**src/rtl/ifid_skid_queue_pkg.sv**
```systemverilog
// ifid_skid_queue_pkg: shared IF/ID constants and the queue entry type
package ifid_skid_queue_pkg;

    localparam int dw = 64;
    localparam logic [31:0] NOP_INST = 32'h0000_0013;

    typedef struct packed {
        logic [dw-1:0] pc;
        logic [31:0]   inst;
        logic          fault;
    } ifid_entry_t;

endpackage

```
**src/rtl/ifid_skid_queue_ptr_ctrl.sv**
```systemverilog
// ifid_ptr_ctrl: read/write pointers, occupancy count and registered f_ready
module ifid_ptr_ctrl
    import ifid_skid_queue_pkg::*;
#(
    parameter int DEPTH = 2,
    parameter int PW    = (DEPTH > 1) ? $clog2(DEPTH) : 1,
    parameter int CW    = $clog2(DEPTH + 1)
) (
    input  logic          clk,
    input  logic          rst,
    input  logic          f_valid,
    input  logic          d_ready,
    input  logic          flush,
    output logic          f_ready,
    output logic          enq,
    output logic [PW-1:0] wr_ptr,
    output logic [PW-1:0] rd_ptr,
    output logic [CW-1:0] count
);

    logic          deq;
    logic [CW-1:0] count_next;

    function automatic logic [PW-1:0] wrap_inc(input logic [PW-1:0] p);
        return (p == PW'(DEPTH - 1)) ? '0 : p + PW'(1);
    endfunction

    // flush drops a same-cycle enqueue; a same-cycle dequeue is simply absorbed
    assign enq = f_valid & f_ready & ~flush;
    assign deq = (count != '0) & d_ready;

    always_comb count_next = flush ? '0 : count + CW'(enq) - CW'(deq);

    always_ff @(posedge clk or negedge rst) begin
        if (!rst) begin
            wr_ptr  <= '0;
            rd_ptr  <= '0;
            count   <= '0;
            f_ready <= 1'b1;
        end else begin
            wr_ptr  <= flush ? '0 : (enq ? wrap_inc(wr_ptr) : wr_ptr);
            rd_ptr  <= flush ? '0 : (deq ? wrap_inc(rd_ptr) : rd_ptr);
            count   <= count_next;
            f_ready <= count_next < CW'(DEPTH);
        end
    end

endmodule

```
**src/rtl/ifid_skid_queue.sv**
```systemverilog
// ifid_skid_queue: DEPTH-entry IF/ID valid/ready queue with registered f_ready
// Defining IFID_PERF_EN adds saturating stall/full/flush performance counters
module ifid_skid_queue
    import ifid_skid_queue_pkg::*;
#(
    parameter int XLEN  = 64,
    parameter int ILEN  = 32,
    parameter int DEPTH = 2
) (
    input  logic            clk,
    input  logic            rst,
    input  logic            f_valid,
    output logic            f_ready,
    input  logic [XLEN-1:0] f_pc,
    input  logic [ILEN-1:0] f_inst,
    input  logic            f_fault,
    output logic            d_valid,
    input  logic            d_ready,
    output logic [XLEN-1:0] d_pc,
    output logic [ILEN-1:0] d_inst,
    output logic            d_fault,
    input  logic            flush
`ifdef IFID_PERF_EN
    ,
    output logic [31:0]     perf_stall,
    output logic [31:0]     perf_full,
    output logic [31:0]     perf_flush
`endif
);

    localparam int PW = (DEPTH > 1) ? $clog2(DEPTH) : 1;
    localparam int CW = $clog2(DEPTH + 1);

    logic          enq;
    logic [PW-1:0] wr_ptr;
    logic [PW-1:0] rd_ptr;
    logic [CW-1:0] count;
    ifid_entry_t   mem [DEPTH];
    ifid_entry_t   head;

    ifid_ptr_ctrl #(.DEPTH(DEPTH), .PW(PW), .CW(CW)) u_ptr (
        .clk     (clk),
        .rst     (rst),
        .f_valid (f_valid),
        .d_ready (d_ready),
        .flush   (flush),
        .f_ready (f_ready),
        .enq     (enq),
        .wr_ptr  (wr_ptr),
        .rd_ptr  (rd_ptr),
        .count   (count)
    );

    // storage is intentionally unreset; only slots covered by count are ever shown
    always_ff @(posedge clk) begin
        if (enq) mem[wr_ptr] <= '{pc: dw'(f_pc), inst: 32'(f_inst), fault: f_fault};
    end

    assign head    = mem[rd_ptr];
    assign d_valid = count != '0;
    assign d_pc    = d_valid ? head.pc[XLEN-1:0] : '0;
    assign d_inst  = d_valid ? head.inst[ILEN-1:0] : ILEN'(NOP_INST);
    assign d_fault = d_valid & head.fault;

`ifdef IFID_PERF_EN
    function automatic logic [31:0] sat_inc(input logic [31:0] v, input logic hit);
        return (hit && v != '1) ? v + 32'd1 : v;
    endfunction

    always_ff @(posedge clk or negedge rst) begin
        if (!rst) begin
            perf_stall <= '0;
            perf_full  <= '0;
            perf_flush <= '0;
        end else begin
            perf_stall <= sat_inc(perf_stall, d_valid & ~d_ready);
            perf_full  <= sat_inc(perf_full, count == CW'(DEPTH));
            perf_flush <= sat_inc(perf_flush, flush & d_valid);
        end
    end
`endif

endmodule

```
**config.mk**
```make
export PLATFORM = asap7
export DESIGN_NAME = ifid_skid_queue
export DESIGN_NICKNAME = d
export VERILOG_FILES = /design/src/rtl/ifid_skid_queue_pkg.sv /design/src/rtl/ifid_skid_queue_ptr_ctrl.sv /design/src/rtl/ifid_skid_queue.sv
export SDC_FILE = /design/constraint.sdc
export NUM_CORES = 1
export LEC_CHECK = 0
export BUFFER_PORTS_ARGS = -buffer_cell BUFx4_ASAP7_75t_R
export CAP_MARGIN = 20
export CELL_PAD_IN_SITES_DETAIL_PLACEMENT = 0
export CELL_PAD_IN_SITES_GLOBAL_PLACEMENT = 2
export CORE_AREA = 1 1 21.2 21.4
export CORNER = BC
export CTS_CLUSTER_DIAMETER = 10
export DETAILED_ROUTE_END_ITERATION = 10
export DIE_AREA = 0 0 22.2 22.4
export PLACE_DENSITY_LB_ADDON = 0.1
export SYNTH_ARGS = -nofsm -noshare
export SYNTH_HDL_FRONTEND = slang
export SYNTH_SLANG_ARGS = --single-unit
```
**constraint.sdc**
```tcl
# times in ps, capacitances in fF
create_clock -name clk -period 150 [get_ports clk]
set_input_delay 30 -clock clk [delete_from_list [all_inputs] [get_ports clk]]
set_output_delay 30 -clock clk [all_outputs]
set_load 0.5 [all_outputs]
```
**asap7_excerpts/config.mk**
```make
# Excerpt of asap7/config.mk
# A value set with ?= is a default, which the design's own settings replace.
export DONT_USE_CELLS          = *x1p*_ASAP7* *xp*_ASAP7*
export DONT_USE_CELLS          += SDF* ICG*
export IO_PLACER_H             ?= M4
export IO_PLACER_V             ?= M5
export PLACE_DENSITY ?= 0.60
export MIN_ROUTING_LAYER       ?= M2
export MIN_CLK_ROUTING_LAYER   ?= M4
export MAX_ROUTING_LAYER       ?= M7
```
**asap7_excerpts/tech.lef**
```lef
# Excerpt of asap7/lef/asap7_tech_1x_201209.lef
LAYER M2
  TYPE ROUTING ;
  DIRECTION HORIZONTAL ;
  WIDTH 0.018 ;
  PITCH 0.045 0.036 ;
END M2
LAYER M3
  TYPE ROUTING ;
  DIRECTION VERTICAL ;
  PITCH 0.036 ;
  WIDTH 0.018 ;
END M3
LAYER M4
  TYPE ROUTING ;
  DIRECTION HORIZONTAL ;
  PITCH 0.048 ;
  WIDTH 0.024 ;
END M4
LAYER M5
  TYPE ROUTING ;
  DIRECTION VERTICAL ;
  PITCH 0.048 ;
  WIDTH 0.024 ;
END M5
LAYER M6
  TYPE ROUTING ;
  DIRECTION HORIZONTAL ;
  PITCH 0.064 ;
  WIDTH 0.032 ;
END M6
LAYER M7
  TYPE ROUTING ;
  DIRECTION VERTICAL ;
  PITCH 0.064 ;
  WIDTH 0.032 ;
  TYPE ROUTING ;
  DIRECTION VERTICAL ;
END M7
# Excerpt of asap7/lef/asap7sc7p5t_28_R_1x_220121a.lef
SITE asap7sc7p5t
  CLASS CORE ;
  SIZE 0.054 BY 0.270 ;
END asap7sc7p5t
```
**asap7_excerpts/setRC.tcl**
```tcl
# Excerpt of asap7/setRC.tcl
# Resistance in kohm and capacitance in fF, per um of wire. Final timing uses extracted values instead.
set_layer_rc -layer M2 -resistance 4.62311E-02 -capacitance 1.84542E-01
set_layer_rc -layer M3 -resistance 3.63251E-02 -capacitance 1.53955E-01
set_layer_rc -layer M4 -resistance 2.03083E-02 -capacitance 1.89434E-01
set_layer_rc -layer M5 -resistance 1.93005E-02 -capacitance 1.71593E-01
set_layer_rc -layer M6 -resistance 1.18619E-02 -capacitance 1.76146E-01
set_layer_rc -layer M7 -resistance 1.25311E-02 -capacitance 1.47030E-01
set_wire_rc -signal -resistance 3.23151E-02 -capacitance 1.73323E-01
set_wire_rc -clock -resistance 5.13971E-02 -capacitance 1.44549E-01
```
**asap7_excerpts/cells.lib**
```liberty
/* Parts of the Liberty data used for synthesis and timing (excerpt, values as in the source). It
   holds, for a selection of cell families, the type with the most instances after synthesis (run
   1). Some cells of the worst setup path after synthesis (run 1) are included. Some of that path's
   arcs have their delay table, with only the index points near the path's slews and loads. Of an
   arc's conditions, only those that set its delay on the path are kept. Further tables are
   examples, with their first few index points only. All files have the units and conditions of the
   first. Other cells, attributes and tables are omitted. */
/* asap7/lib/NLDM/asap7sc7p5t_AO_RVT_FF_nldm_211120.lib.gz */
library (asap7sc7p5t_AO_RVT_FF_nldm_211120) {
  delay_model : table_lookup;
  capacitive_load_unit (1,ff);
  leakage_power_unit : "1pW";
  time_unit : "1ps";
  voltage_unit : "1V";
  nom_temperature : 0;
  nom_voltage : 0.77;
  operating_conditions (PVT_0P77V_0C) {
    process : 1;
    temperature : 0;
    voltage : 0.77;
  }
  cell (AO21x1_ASAP7_75t_R) {
    area : 0.08748;
    leakage_power () {
      value : 82.0151;
    }
    pin (Y) {
      direction : output;
      function : "(A1 * A2) + (B)";
    }
    pin (A1) {
      direction : input;
      capacitance : 0.620008;
    }
    pin (A2) {
      direction : input;
      capacitance : 0.634173;
    }
    pin (B) {
      direction : input;
      capacitance : 0.634463;
    }
  }
}
/* asap7/lib/NLDM/asap7sc7p5t_INVBUF_RVT_FF_nldm_220122.lib.gz */
library (asap7sc7p5t_INVBUF_RVT_FF_nldm_211120) {
  lu_table_template (delay_template_7x7_x1) {
    variable_1 : input_net_transition;
    variable_2 : total_output_net_capacitance;
  }
  cell (BUFx2_ASAP7_75t_R) {
    area : 0.0729;
    pin (Y) {
      direction : output;
      function : "A";
      timing () {
        related_pin : "A";
        timing_sense : positive_unate;
        timing_type : combinational;
        cell_rise (delay_template_7x7_x1) {
          index_1 ("10, 20");
          index_2 ("1.44, 2.88, 5.76, 11.52");
          values ( \
            "14.375, 16.6819, 20.7855, 28.5441", \
            "17.1077, 19.4002, 23.4934, 31.2509" \
          );
        }
      }
    }
    pin (A) {
      direction : input;
      capacitance : 0.577042;
    }
  }
}
/* asap7/lib/NLDM/asap7sc7p5t_OA_RVT_FF_nldm_211120.lib.gz */
library (asap7sc7p5t_OA_RVT_FF_nldm_211120) {
  lu_table_template (delay_template_7x7_x1) {
    variable_1 : input_net_transition;
    variable_2 : total_output_net_capacitance;
  }
  cell (OA211x2_ASAP7_75t_R) {
    area : 0.11664;
    pin (Y) {
      direction : output;
      function : "(A1 * B * C) + (A2 * B * C)";
      timing () {
        related_pin : "C";
        timing_sense : positive_unate;
        timing_type : combinational;
        when : "(A1 * A2 * B)";
        cell_fall (delay_template_7x7_x1) {
          index_1 ("10, 20, 40");
          index_2 ("1.44, 2.88, 5.76");
          values ( \
            "28.6706, 31.5883, 36.2155", \
            "31.9513, 34.8739, 39.486", \
            "39.046, 41.9706, 46.5695" \
          );
        }
      }
    }
    pin (A1) {
      direction : input;
      capacitance : 0.541166;
    }
    pin (A2) {
      direction : input;
      capacitance : 0.570419;
    }
    pin (B) {
      direction : input;
      capacitance : 0.437017;
    }
    pin (C) {
      direction : input;
      capacitance : 0.447261;
    }
  }
  cell (OA21x2_ASAP7_75t_R) {
    area : 0.10206;
    leakage_power () {
      value : 118.393;
    }
    pin (Y) {
      direction : output;
      function : "(A1 * B) + (A2 * B)";
    }
    pin (A1) {
      direction : input;
      capacitance : 0.618357;
    }
    pin (A2) {
      direction : input;
      capacitance : 0.64849;
    }
    pin (B) {
      direction : input;
      capacitance : 0.636321;
    }
  }
}
/* asap7/lib/NLDM/asap7sc7p5t_SIMPLE_RVT_FF_nldm_211120.lib.gz */
library (asap7sc7p5t_SIMPLE_RVT_FF_nldm_250407) {
  lu_table_template (delay_template_7x7) {
    variable_1 : input_net_transition;
    variable_2 : total_output_net_capacitance;
  }
  cell (NAND2x1_ASAP7_75t_R) {
    area : 0.08748;
    cell_leakage_power : 73.0228;
    leakage_power () {
      value : 73.0228;
    }
    pin (Y) {
      direction : output;
      function : "(!A) + (!B)";
      timing () {
        related_pin : "B";
        timing_sense : negative_unate;
        timing_type : combinational;
        cell_fall (delay_template_7x7) {
          index_1 ("10, 20, 40");
          index_2 ("0.72, 1.44");
          values ( \
            "6.2146, 8.04685", \
            "7.52647, 9.95867", \
            "9.01385, 12.2779" \
          );
        }
      }
    }
    pin (A) {
      direction : input;
      capacitance : 1.07898;
    }
    pin (B) {
      direction : input;
      capacitance : 1.08055;
    }
  }
}
/* asap7/lib/NLDM/asap7sc7p5t_SEQ_RVT_FF_nldm_220123.lib */
library (asap7sc7p5t_SEQ_RVT_FF_nldm_220123) {
  lu_table_template (delay_template_7x7) {
    variable_1 : input_net_transition;
    variable_2 : total_output_net_capacitance;
  }
  power_lut_template (passive_power_template_7x1) {
    variable_1 : input_transition_time;
  }
  cell (DFFASRHQNx1_ASAP7_75t_R) {
    area : 0.37908;
    pin (QN) {
      direction : output;
      function : "IQN";
      timing () {
        related_pin : "CLK";
        timing_sense : non_unate;
        timing_type : rising_edge;
        cell_rise (delay_template_7x7) {
          index_1 ("5, 10, 20");
          index_2 ("0.72, 1.44");
          values ( \
            "36.9439, 40.4758", \
            "38.459, 42.001", \
            "41.1668, 44.7092" \
          );
        }
      }
    }
    pin (CLK) {
      direction : input;
      capacitance : 0.503152;
    }
    pin (D) {
      direction : input;
      capacitance : 0.623429;
    }
    pin (RESETN) {
      direction : input;
      capacitance : 0.802909;
    }
    pin (SETN) {
      direction : input;
      capacitance : 1.16446;
    }
    ff (IQN,IQNN) {
      clear : "!SETN";
      clocked_on : "CLK";
      next_state : "!D";
      preset : "!RESETN";
    }
  }
  cell (DFFHQNx1_ASAP7_75t_R) {
    area : 0.2916;
    leakage_power () {
      value : 150.698;
    }
    pin (QN) {
      direction : output;
      function : "IQN";
    }
    pin (CLK) {
      direction : input;
      capacitance : 0.52201;
      internal_power () {
        when : "(!D * !QN)";
        fall_power (passive_power_template_7x1) {
          index_1 ("5, 10, 20");
          values ( \
            "0.729938, 0.724046, 0.718802" \
          );
        }
      }
    }
    pin (D) {
      direction : input;
      capacitance : 0.62135;
    }
    ff (IQN,IQNN) {
      clocked_on : "CLK";
      next_state : "!D";
    }
  }
}
```
After elaboration in Yosys (flattened, before gate mapping)
Memory sizes are Yosys's and may differ from the RTL's.
Index checks and enable logic that the tools add are counted.
{"block": "totals", "regBits": 5, "latch_bits": 0, "ramBits": 194, "mem_bits_ro": 0, "output_inout_bits": 99, "n_memories": 1}
{"memory": "mem", "words": 2, "width": 97, "rd": 1, "rd_clocked_by_memory_dff": 0, "write_ports": 1, "line_no": "ifid_skid_queue.sv:38", "text": "ifid_entry_t mem [DEPTH];"}
{"block": "classes", "addsub": 4, "n_mul": 0, "div_mod_pow": 0, "magnitude_cmp": 1, "n_eq_ne": 0, "shift": 0, "n_mux": 11, "n_bitwise": 5, "n_reduce_logical": 3}
{"cell": "64-bit two-way mux", "count": 1}
{"cell": "32-bit two-way mux", "count": 1}
{"cell": "1-bit two-way mux", "count": 8}
{"cell": "2-bit nonzero test", "count": 3}
{"cell": "1-bit bitwise AND", "count": 4}
{"cell": "1-bit adder (second input constant)", "count": 2}
{"cell": "2-bit by 1-bit adder with 2-bit output", "count": 1}
{"cell": "2-bit less-than comparator (second input constant)", "count": 1}
{"cell": "2-bit two-way mux", "count": 1}
{"cell": "2-bit by 1-bit subtractor with 2-bit output", "count": 1}
{"cell": "1-bit NOT", "count": 1}

Logic depth before layout (Yosys ltp)
Gate-level depths: netlist (run 1).
{"block": "logic_depth", "depth_word": 6, "mapped_depth": 7, "depth_no_buf": 4}

By module
A second synthesis (run 1) with hierarchy kept.
{"block": "unflattened", "cells_unflattened": 994, "hier_area_um2": 126.919}
{"module": "ifid_skid_queue", "n_inst": 1, "cells_each": 965, "area_each_um2": 122.589, "seq_area_each_um2": 56.570}
{"module": "ifid_ptr_ctrl", "n_inst": 1, "cells_each": 29, "area_each_um2": 4.330, "seq_area_each_um2": 1.895}

Worst setup path after synthesis (run 1)
Ideal clock, no wire load.
{"block": "synth_path", "path_type": "register -> output", "from": "register u_ptr.rd_ptr", "to": "output port d_pc[40]", "t_arrival_ps": 137.8, "required_time_ps": 120.0, "slack_ps": -17.8, "stages_incl_launch_ff": 6, "path_buffers": 3, "path_cell_list": "DFFASRHQNx1 > BUFx2 > BUFx2 > BUFx2 > NAND2x1 > OA211x2"}
{"block": "synth_between", "elab_chain_len": 2}
{"element": "start, declared", "line_no": "ifid_skid_queue_ptr_ctrl.sv:17", "text": "output logic [PW-1:0] rd_ptr,"}
{"element": "start signal, assigned", "line_no": "ifid_skid_queue_ptr_ctrl.sv:42", "text": "rd_ptr <= flush ? '0 : (deq ? wrap_inc(rd_ptr) : rd_ptr);"}
{"element": "memory 2 x 97 bit"}
{"element": "64-bit two-way mux", "line_no": "ifid_skid_queue.sv:61", "text": "assign d_pc = d_valid ? head.pc[XLEN-1:0] : '0;"}
{"element": "end, declared", "line_no": "ifid_skid_queue.sv:19", "text": "output logic [XLEN-1:0] d_pc,"}
Every way passes these cells.

Worst setup path after layout (run 1)
{"block": "layout_path", "from": "register u_ptr.count[1]", "to": "output port d_inst[15]"}
{"block": "layout_between", "elab_chain_len": 2}
{"element": "start, declared", "line_no": "ifid_skid_queue_ptr_ctrl.sv:18", "text": "output logic [CW-1:0] count"}
{"element": "start signal, assigned", "line_no": "ifid_skid_queue_ptr_ctrl.sv:43", "text": "count <= count_next;"}
{"element": "2-bit nonzero test", "line_no": "ifid_skid_queue.sv:60", "text": "assign d_valid = count != '0;"}
{"element": "32-bit two-way mux", "line_no": "ifid_skid_queue.sv:62", "text": "assign d_inst = d_valid ? head.inst[ILEN-1:0] : ILEN'(NOP_INST);"}
{"element": "end, declared", "line_no": "ifid_skid_queue.sv:20", "text": "output logic [ILEN-1:0] d_inst,"}
Every way passes these cells.

The excerpt's cells in the synthesized netlist (run 1)
{"cell": "NAND2x1", "count": 199, "total_area_um2": 17.409}
{"cell": "DFFHQNx1", "count": 194, "total_area_um2": 56.570}
{"cell": "OA21x2", "count": 101, "total_area_um2": 10.308}
{"cell": "AO21x1", "count": 100, "total_area_um2": 8.748}
{"cell": "OA211x2", "count": 94, "total_area_um2": 10.964}
{"cell": "BUFx2", "count": 34, "total_area_um2": 2.479}
{"cell": "DFFASRHQNx1", "count": 5, "total_area_um2": 1.895}
{"cell": "other types (18)", "count": 253, "total_area_um2": 19.975}
{"cell": "all cells", "count": 980, "total_area_um2": 128.348}

Slew, load and delay along the worst setup path after synthesis (run 1)
Ideal clock, no wire load.
{"block": "synth_launch", "path_type": "register -> output", "launch_clock_arrival_ps": 0.0}
{"cell": "DFFASRHQNx1", "arc": "CLK -> QN", "edges": "rise -> rise", "input_slew_ps": 0.0, "load_fF": 0.58, "arc_delay_ps": 34.7, "out_arrival_ps": 34.7}
{"cell": "BUFx2", "arc": "A -> Y", "edges": "rise -> rise", "input_slew_ps": 12.5, "load_fF": 2.89, "arc_delay_ps": 17.4, "out_arrival_ps": 52.1}
{"cell": "BUFx2", "arc": "A -> Y", "edges": "rise -> rise", "input_slew_ps": 11.8, "load_fF": 5.74, "arc_delay_ps": 21.2, "out_arrival_ps": 73.3}
{"cell": "BUFx2", "arc": "A -> Y", "edges": "rise -> rise", "input_slew_ps": 19.9, "load_fF": 10.79, "arc_delay_ps": 30.2, "out_arrival_ps": 103.6}
{"cell": "NAND2x1", "arc": "B -> Y", "edges": "rise -> fall", "input_slew_ps": 34.8, "load_fF": 0.44, "arc_delay_ps": 7.4, "out_arrival_ps": 111.0}
{"cell": "OA211x2", "arc": "C -> Y", "edges": "fall -> fall", "input_slew_ps": 10.1, "load_fF": 0.50, "arc_delay_ps": 26.8, "out_arrival_ps": 137.8}
{"block": "synth_capture", "t_arrival_ps": 137.8, "required_time_ps": 120.0, "slack_ps": -17.8}

==> reports/results.ini, run 1 <==
[drt]
drt_pass1_iterations = 3
routed_wl_microns = 3310
drtAntennaViolNets = 0
drc = 0
avgViaCountPerCell = 6.15
post_drt_wl_per_cell_microns = 2.05
vias = 9909
drtIter0Drc = 121

[clock_tree]
clockRootBuffer = BUFx4
worstSkewPairLatency_ps = 67
cts_sinks = 199
clockBufferDepth = 2
cts_tree = built
htreeDepth = 4
numCtsBuffers = 17
clk_pin_slew_ps = 14

[grt]
grt_max_degree = 33
grt_usage = 0.0766
grt_first_pass_wirelength_microns = 4820
grt_pass1_vias = 9473
overflow = 0

[place]
hpwl_microns = 2100
gp_congestion = 0.522
portBuffers = 200

[critical_path]
slowest_stage = DFFASRHQNx1
rrSetupSlack_ps = -48
slowest_delay_ps = 51
start_kind = flip-flop
crit_path_cell_trace = NAND2x2, BUFx6f, BUFx12f, OA211x2, BUFx6f
critPathCaptureType = primary output
cp_max_fo = 15
cp.required_ps = 120
arrival_ps = 223
path_class = reg -> out
timing.critical_path.mode_cell = BUFx6f

[die]
core_sq_um = 408
io_pins = 201
initial_utilization = 0.315
die_area_sq_um = 497
core.rowCount = 75
die_x_microns = 22.2
die_h_microns = 22.4

[synth]
yosysSeqAreaShare = 0.456
syn-cell-area_sq_um = 128
ys_seq_elements = 199
synth_cell_types = 25
syn_inst = 980
syn_avg_cell_area_sq_um = 0.131
yosys_warnings = 1

[power]
finalPower_w = 0.00761
irDropWorstVdd_mv = 9.44
powerDensity_nw_per_um2 = 39200
p_leak_nw = 143

[final_layout]
fin_nets = 1549
post_route_cells_drive_above_1_share = 0.599
area_delta_synth_final_pct = 51.4
diodes = 0
final_cell_mix = BUFx2 (203), DFFHQNx1 (194), BUFx4 (166)
final_common_cell = BUFx2

[sta]
drv_slew = 0
rsz0062_at_grt = yes
period_share = 1.69
relSlewSlack = 0.833
timing.fmax_mhz = 3950
hold_viol_final = 0
finalClockSkew_ps = 5.32
finalCriticalPeriod_ps = 253
finalSetupTns_ps = -16005
setup_viol = 294
worst_pin_slew_ps = 53.5
setup_slack_ps = -103

[outcome]
status = finished, violations left
violations = negative setup slack

[hold_path]
hold_class = in -> reg

[job]
drv_cap = 0

report_power, final:
part	internal, W	leakage [nW]	switching (W)
registers	0.00288	29.4	0.000537
logic	0.00161	108	0.000821
clock network	0.00102	5.32	0.000747
cells by family after synthesis:
kind of cell / count (synthesis) / share of synthesized area
flops: 199 / 0.456
simple gates: 308 / 0.211
compound gates: 296 / 0.235
other cells: 1 / 0.000341
buf+inv: 174 / 0.0954
xor+xnor: 2 / 0.00250
cell type report:
cell class	instances	area, sq um
fillers	2187	214
multi-input cells	606	64.4
flip-flops and latches	199	58.5
repair buffers	519	56.7
clock buffers	30	5.58
well taps	150	4.37
inverters	99	4.34
tie cells	5	0.219
clock inverters	2	0.175
sequential cells by signal, indices dropped and copies added (netlist names):
name and flops:
u_ptr.count 2, u_ptr.rd_ptr 1, mem 194, u_ptr.f_ready 1
u_ptr.wr_ptr 1
cell usage after synthesis:
library cell  instances  share of area
AND2x2                6         0.0041
AND3x1                1        0.00068
AND4x1                1        0.00080
AO21x1              100          0.068
AOI21x1               1        0.00091
BUFx12f              10          0.020
BUFx2                34          0.019
BUFx3                29          0.020
BUFx4f                1        0.00091
BUFx6f                1         0.0011
DFFASRHQNx1           5          0.015
DFFHQNx1            194           0.44
INVx1                98          0.033
INVx2                 1        0.00045
NAND2x1             199           0.14
NOR2x1               95          0.065
NOR3x1                2         0.0025
OA211x2              94          0.085
OA21x2              101          0.080
OR2x2                 1        0.00068
OR3x1                 1        0.00068
OR4x1                 2         0.0016
TIEHIx1               1        0.00034
XNOR2x2               1         0.0012
XOR2x2                1         0.0012
worst max-delay path, delay by kind of cell, from the launching register on:
kind	cells	cell delay, ps
AOI/OAI and AO/OA	1	34
buffers and inverters	3	44
DFF	1	51
and+or+nand+nor	1	19
repair_timing:
item,CTS,global route
setup buffers,6,12
endpoints found under the hold margin,203,0
cloned,14,20
setup endpoints to repair,292,295
hold buffers,200,0
gates resized for setup,99,209
pin swaps,5,21
final timing paths:
path,start,endpoint,depth (start not counted)
max in group asynchronous,rst,u_ptr.f_ready,5
worst max-delay path,u_ptr.count[1],d_inst[15],5
worst min register to register,mem[1][3],mem[1][3],2
worst min-delay path,d_ready,u_ptr.rd_ptr,4
min in group asynchronous,rst,u_ptr.wr_ptr,5
worst max register to register,u_ptr.f_ready,mem[1][45],6
routing by layer:
layer  up-vias  global-route usage  wire [microns]
M5           0              0.0294             129
M4         132              0.0254             197
M6           0                   0               0
M7           -                   0               0
M2        5317               0.178            1440
M3         355               0.144            1540
M1        4105                   -               -
metrics by stage:
stage / std cells / hold slack [ps] / worst slack (ps) / area (sq um) / util
after floorplan: 984 / 4.21 / -12.3 / 131 / -
after global routing: 1610 / 0.0289 / -112 / 194 / 0.476
final: 1610 / 3.01 / -103 / 194 / 0.476
after CTS: 1578 / 0.564 / -105 / 181 / 0.444
after detailed placement: 1327 / 32.2 / -33.5 / 154 / 0.378
after global placement: 1327 / 32.3 / -33.6 / 154 / 0.378
(Power assumes the default switching activity.)
==> run 2: changes to the inputs <==
--- a/config.mk
+++ b/config.mk
@@ -6,7 +6,6 @@
 export NUM_CORES = 1
 export LEC_CHECK = 0
 export BUFFER_PORTS_ARGS = -buffer_cell BUFx4_ASAP7_75t_R
-export CAP_MARGIN = 20
 export CELL_PAD_IN_SITES_DETAIL_PLACEMENT = 0
 export CELL_PAD_IN_SITES_GLOBAL_PLACEMENT = 2
 export CORE_AREA = 1 1 21.2 21.4
==> constraint.sdc (replaced) <==
# times in ps, capacitances in fF
create_clock -name clk -period 150 [get_ports clk]
set_input_delay 15 -clock clk [delete_from_list [all_inputs] [get_ports clk]]
set_output_delay 15 -clock clk [all_outputs]
set_load 0.5 [all_outputs]
==> run 2 against run 1 <==
  * The run still ends with negative setup slack unresolved
  * Combinational power is 2% higher
  * Critical path depth stayed put
  * Flip-flop and latch count stayed put
  * First-iteration DRC count is 40% higher
  * Cell count is 12% higher
  * Sequential power is 1% lower
  * Utilization is 2.9 points higher
  * Via count is 8.4% higher
  * Power is 0.29% lower
  * Clock skew is 2.2 ps lower
==> reports/results.ini, run 2 (synthesis gave the netlist of run 1 again) <==
[grt]
grt_pass1_vias = 9689  ; was 9,473
grt_usage = 0.0779  ; was 0.0766
grt_max_degree = 32  ; was 33
overflow = 0  ; unchanged
grt_first_pass_wirelength_microns = 4840  ; was 4820 microns

[die]
die_h_microns = 22.4  ; unchanged
io_pins = 201  ; unchanged
core_sq_um = 408  ; unchanged
die_x_microns = 22.2  ; unchanged
initial_utilization = 0.315  ; unchanged
core.rowCount = 75  ; unchanged
die_area_sq_um = 497  ; unchanged

[final_layout]
largest_reg_flops = 194  ; unchanged
final_common_cell = BUFx2  ; unchanged
largestRegisters = mem (194), u_ptr.count (2)  ; unchanged
multi_input_area_sq_um = 63.5  ; was 64.4 sq um
largest_register = mem  ; unchanged
diodes = 0  ; unchanged
utilization = 0.505  ; was 0.476
area_delta_synth_final_pct = 60.6  ; was 51.4%
post_route_cells_drive_above_1_share = 0.637  ; was 0.599
seqCellArea_sq_um = 58.5  ; unchanged
final_cell_mix = BUFx2 (400), DFFHQNx1 (194), BUFx4 (173)  ; was BUFx2 (203), DFFHQNx1 (194), BUFx4 (166)
fin_nets = 1746  ; was 1,549
fillCellCount = 2182  ; was 2,187

[critical_path]
cp.required_ps = 135  ; was 120 ps
cp-endpoint = d_inst[10]  ; was d_inst[15]
crit_path_cell_trace = BUFx6f, BUFx6f, NAND2x1, OA211x2, BUFx4  ; was NAND2x2, BUFx6f, BUFx12f, OA211x2, BUFx6f
slowest_stage = DFFASRHQNx1  ; unchanged
start_kind = flip-flop  ; unchanged
critPathCaptureType = primary output  ; unchanged
arrival_ps = 220  ; was 223 ps
cp_max_fo = 17  ; was 15
timing.critical_path.mode_cell = BUFx6f  ; unchanged
reg2regPathDepth = 7  ; was 6
r2r-end = mem[0][36]  ; was mem[1][45]
slowest_delay_ps = 48  ; was 51 ps
rrSetupSlack_ps = -35  ; was -48 ps
path_class = reg -> out  ; unchanged
cp-startpoint = u_ptr.rd_ptr  ; was u_ptr.count[1]
rr_startpoint = u_ptr.f_ready  ; unchanged

[clock_tree]
htreeDepth = 4  ; unchanged
clockBufferDepth = 2  ; unchanged
worstSkewPairLatency_ps = 67  ; about the same
clk_pin_slew_ps = 14  ; about the same
cts_tree = built  ; unchanged
numCtsBuffers = 17  ; unchanged
clockRootBuffer = BUFx4  ; unchanged
cts_sinks = 199  ; unchanged

[sta]
rsz0062_at_grt = yes  ; unchanged
timing.fmax_mhz = 4250  ; was 3950 MHz
drv_slew = 0  ; unchanged
period_share = 1.57  ; was 1.69
fin_hold_ws_ps = 5.84  ; was 3.01 ps
finalClockSkew_ps = 3.15  ; was 5.32 ps
setup_viol = 295  ; was 294
relSlewSlack = 0.835  ; was 0.833
finalCriticalPeriod_ps = 235  ; was 253 ps
worst_pin_slew_ps = 52.8  ; was 53.5 ps
hold_viol_final = 0  ; unchanged
setup_slack_ps = -85.3  ; was -103 ps

[power]
p_leak_nw = 146  ; was 143 nW
powerDensity_nw_per_um2 = 36800  ; was 39,200 nW/um^2
irDropWorstVdd_mv = 9.83  ; was 9.44 mV

[drt]
post_drt_wl_per_cell_microns = 1.84  ; was 2.05 microns
avgViaCountPerCell = 5.95  ; was 6.15
vias = 10744  ; was 9,909
drtIter0Drc = 170  ; was 121
routed_wl_microns = 3330  ; was 3310 microns
drtAntennaViolNets = 0  ; unchanged
drt_pass1_iterations = 4  ; was 3
drc = 0  ; unchanged

[place]
portBuffers = 200  ; unchanged
gp_congestion = 0.515  ; was 0.522
hpwl_microns = 2040  ; was 2100 microns

[outcome]
violations = negative setup slack  ; unchanged
status = finished, violations left  ; unchanged

[job]
drv_cap = 0  ; unchanged

[hold_path]
hold_class = in -> reg  ; unchanged

-- run 2: stage by stage --
| stage | std cells | worst slack (ps) | total power (W) | instance area, sq um | TNS (ps) |
|---|---|---|---|---|---|
| after floorplan | 984 | -12.3 | 0.00481 | 129 | -1790 |
| after global placement | 1324 | -21.1 | 0.00528 | 154 | -3845 |
| after detailed placement | 1324 | -20.7 | 0.00529 | 154 | -3948 |
| after CTS | 1660 | -88.7 | 0.00736 | 188 | -12554 |
| after global routing | 1807 | -96.9 | 0.00784 | 206 | -15022 |
| final | 1807 | -85.3 | 0.00759 | 206 | -12913 |
-- run 2: worst min path at each step --
stage | start | to | slack (ps) | cells past startpoint
CTS | f_pc[20] | mem[0][53] | -37 | 2
global route | f_inst[31] | mem[0][32] | 0.9 | 5
global placement | rst | u_ptr.wr_ptr | 17 | 1
floorplan | rst | u_ptr.f_ready | -11 | 0
finish | f_inst[31] | mem[0][32] | 6 | 5
detailed placement | rst | u_ptr.wr_ptr | 17 | 1
-- run 2: what timing repair did --
action | 4_1_cts | 5_1_grt
hold buffers | 277 | 123
resized for setup | 154 | 124
endpoints found under the setup margin | 291 | 296
endpoints found under the hold margin | 204 | 109
setup buffers | 11 | 8
pin swaps | 9 | 19
gates cloned | 16 | 16
-- run 2: report_power, final --
group | leakage (nW) | internal, W | switching [W] | total [W]
Clock | 5.15 | 0.000948 | 0.000785 | 0.00173
Combinational | 112 | 0.00164 | 0.000836 | 0.00247
Sequential | 29.4 | 0.00288 | 0.000504 | 0.00338
-- run 2: cell type report --
cell class                      count  area share
Timing Repair Buffer              716       0.338
Multi-Input combinational cell    606       0.308
Sequential cell                   199       0.284
Clock buffer                       25      0.0241
Tap cell                          150      0.0212
Inverter                           99      0.0211
Clock inverter                      7     0.00297
Tie cell                            5     0.00106
-- run 2: per-layer routing --
layer | up-vias | wire, microns | global-route usage
M1 | 4499 | - | -
M7 | - | 0 | 0
M5 | 0 | 123 | 0.0289
M4 | 130 | 230 | 0.0368
M6 | 0 | 0 | 0
M2 | 5735 | 1400 | 0.173
M3 | 380 | 1570 | 0.145
-- run 2: critical path: cells and delay by family, from the launching register on --
| family | cells | cell delay (ps) |
|---|---|---|
| simple gates | 1 | 7 |
| compound gates | 1 | 28 |
| buf+inv | 3 | 63 |
| flops | 1 | 48 |
==> run 3: changes to the inputs <==
--- a/config.mk
+++ b/config.mk
@@ -6,13 +6,14 @@
 export NUM_CORES = 1
 export LEC_CHECK = 0
 export BUFFER_PORTS_ARGS = -buffer_cell BUFx4_ASAP7_75t_R
-export CELL_PAD_IN_SITES_DETAIL_PLACEMENT = 0
-export CELL_PAD_IN_SITES_GLOBAL_PLACEMENT = 2
-export CORE_AREA = 1 1 21.2 21.4
+export CAP_MARGIN = 20
+export CELL_PAD_IN_SITES_DETAIL_PLACEMENT = 1
+export CELL_PAD_IN_SITES_GLOBAL_PLACEMENT = 1
+export CORE_AREA = 1 1 19.1 19.3
 export CORNER = BC
 export CTS_CLUSTER_DIAMETER = 10
 export DETAILED_ROUTE_END_ITERATION = 10
-export DIE_AREA = 0 0 22.2 22.4
+export DIE_AREA = 0 0 20.1 20.3
 export PLACE_DENSITY_LB_ADDON = 0.1
 export SYNTH_ARGS = -nofsm -noshare
 export SYNTH_HDL_FRONTEND = slang
==> run 3 against run 2 <==
  * The flow still finishes with violations (negative setup slack)
  * Cell area decreased by 5.5%
  * Global-route usage increased by 1.6 points
  * Maximum frequency increased by 2.0%
  * Die area decreased by 18%
  * Utilization increased by 9.2 points
  * Combinational power decreased by 4%
  * Clock power increased by 6%
  * Register-to-register slack improved by 6 ps
  * Power decreased by 0.34%
  * Flip-flop and latch count unchanged
  * Clock skew increased by 0.30 ps
  * Via count decreased by 2.9%
  * Largest power group unchanged
==> reports/results.ini, run 3 (synthesis gave the netlist of run 1 again) <==
[final_layout]
largestRegisters = mem (194), u_ptr.count (2)  ; unchanged
post_route_cells_drive_above_1_share = 0.579  ; was 0.637
largest_register = mem  ; unchanged
utilization = 0.597  ; was 0.505
final_common_cell = BUFx2  ; unchanged
fillCellCount = 2366  ; was 2,182
final_cell_mix = BUFx2 (302), DFFHQNx1 (194), NAND2x1 (154)  ; was BUFx2 (400), DFFHQNx1 (194), BUFx4 (173)
fin_nets = 1633  ; was 1,746
largest_reg_flops = 194  ; unchanged
area_delta_synth_final_pct = 51.7  ; was 60.6%
diodes = 0  ; unchanged

[sta]
drv_slew = 0  ; unchanged
finalClockSkew_ps = 3.45  ; was 3.15 ps
finalCriticalPeriod_ps = 231  ; was 235 ps
fin_hold_ws_ps = 4.32  ; was 5.84 ps
relSlewSlack = 0.849  ; was 0.835
setup_viol = 295  ; unchanged
rsz0062_at_grt = yes  ; unchanged
setup_slack_ps = -80.7  ; was -85.3 ps
period_share = 1.54  ; was 1.57
hold_viol_final = 0  ; unchanged
worst_pin_slew_ps = 48.2  ; was 52.8 ps
timing.fmax_mhz = 4330  ; was 4250 MHz

[drt]
drtIter0Drc = 138  ; was 170
post_drt_wl_per_cell_microns = 1.98  ; was 1.84 microns
top_layer_used = M5  ; unchanged
m2_length_microns = 1370  ; was 1400 microns
wl_m3_microns = 1630  ; was 1570 microns
drt_pass1_iterations = 3  ; was 4
routed_wl_microns = 3320  ; was 3330 microns
vias = 10428  ; was 10,744
m4WireLength_microns = 191  ; was 230 microns
drtAntennaViolNets = 0  ; unchanged
drc = 0  ; unchanged
avgViaCountPerCell = 6.21  ; was 5.95

[critical_path]
slowest_delay_ps = 48  ; about the same
cp_max_fo = 22  ; was 17
crit_path_cell_trace = BUFx6f, BUFx12f, NAND2x1, OA211x2, BUFx4  ; was BUFx6f, BUFx6f, NAND2x1, OA211x2, BUFx4
cp_top_family = buffers and inverters  ; unchanged
cp.required_ps = 135  ; about the same
critPathCaptureType = primary output  ; unchanged
slowest_stage = DFFASRHQNx1  ; unchanged
start_kind = flip-flop  ; unchanged
arrival_ps = 216  ; was 220 ps
path_class = reg -> out  ; unchanged
path_buf_inv = 3  ; unchanged

[die]
die_x_microns = 20.1  ; was 22.2 microns
core_sq_um = 326  ; was 408 sq um
die_h_microns = 20.3  ; was 22.4 microns
die_area_sq_um = 408  ; was 497 sq um
core.rowCount = 67  ; was 75
initial_utilization = 0.393  ; was 0.315
io_pins = 201  ; unchanged

[power]
p_leak_nw = 139  ; was 146 nW
finalPower_w = 0.00756  ; was 0.00759 W
irDropWorstVdd_mv = 13.5  ; was 9.83 mV
powerDensity_nw_per_um2 = 38800  ; was 36,800 nW/um^2

[place]
gp_congestion = 0.532  ; was 0.515
portBuffers = 200  ; unchanged
hpwl_microns = 1960  ; was 2040 microns

[outcome]
status = finished, violations left  ; unchanged
violations = negative setup slack  ; unchanged

[clock_tree]
cts_sinks = 199  ; unchanged
clk_pin_slew_ps = 16  ; was 14 ps
clockRootBuffer = BUFx4  ; unchanged
cts_tree = built  ; unchanged
clockBufferDepth = 2  ; unchanged
worstSkewPairLatency_ps = 64  ; was 67 ps
numCtsBuffers = 17  ; unchanged
htreeDepth = 4  ; unchanged

[grt]
grt_usage = 0.0938  ; was 0.0779
grt_first_pass_wirelength_microns = 4970  ; was 4840 microns
grt_max_degree = 29  ; was 32
overflow = 0  ; unchanged
grt_pass1_vias = 10418  ; was 9,689

[hold_path]
hold_class = in -> reg  ; unchanged

[job]
drv_cap = 0  ; unchanged

run 3: worst paths after layout:
kind	cells past startpoint	startpoint	to	slack, ps
worst min-delay path	5	f_inst[4]	mem[0][5]	4
worst max-delay path	5	u_ptr.rd_ptr	d_pc[53]	-81
max in group asynchronous	6	rst	u_ptr.f_ready	118
worst max register to register	5	u_ptr.wr_ptr	mem[1][49]	-29
min in group asynchronous	6	rst	u_ptr.wr_ptr	8
worst min register to register	2	mem[1][43]	mem[1][43]	45
run 3: layer usage:
layer  GRT usage  vias up
M1             -     4273
M2         0.210     5648
M3         0.189      378
M4        0.0274      129
M5        0.0310        0
M6             0        0
M7             0        -
run 3: final cells by class:
| cell class | count | area, sq um | area share |
|---|---|---|---|
| repair buffers | 603 | 61.0 | 0.313 |
| multi-input cells | 606 | 60.8 | 0.312 |
| flip-flops and latches | 199 | 58.5 | 0.300 |
| clock buffers | 25 | 5.53 | 0.0284 |
| inverters | 99 | 4.34 | 0.0223 |
| well taps | 134 | 3.91 | 0.0201 |
| clock inverters | 7 | 0.539 | 0.00277 |
| tie cells | 5 | 0.219 | 0.00112 |
run 3: worst reg2reg max path, stage delays in order, from the launching register on:
cell	delay [ps]
DFFASRHQNx1	48
OR4x2	48
BUFx6f	24
BUFx12f	24
NAND2x2	11
OA21x2	17
run 3: repair_timing:
| item | CTS | global route |
|---|---|---|
| hold buffers | 272 | 30 |
| setup endpoints to repair | 291 | 295 |
| cloned | 12 | 13 |
| hold endpoints to repair | 204 | 55 |
| gates resized for setup | 102 | 147 |
| setup buffers | 8 | 5 |
| pin swaps | 3 | 4 |
run 3: per-stage QoR:
step | area (sq um) | std cells | TNS, ps | worst slack (ps)
6_report | 195 | 1678 | -11602 | -80.7
4_1_cts | 185 | 1630 | -10635 | -81.9
5_1_grt | 195 | 1678 | -13563 | -89.5
3_3_place_gp | 153 | 1306 | -3149 | -17.3
3_5_place_dp | 153 | 1306 | -3381 | -19.0
2_1_floorplan | 129 | 984 | -1790 | -12.3
run 3: where the power goes:
part / internal (W) / total [W] / switching [W]
Combinational: 0.00155 / 0.00238 / 0.000828
Sequential: 0.00288 / 0.00335 / 0.000472
Clock: 0.00107 / 0.00183 / 0.000762
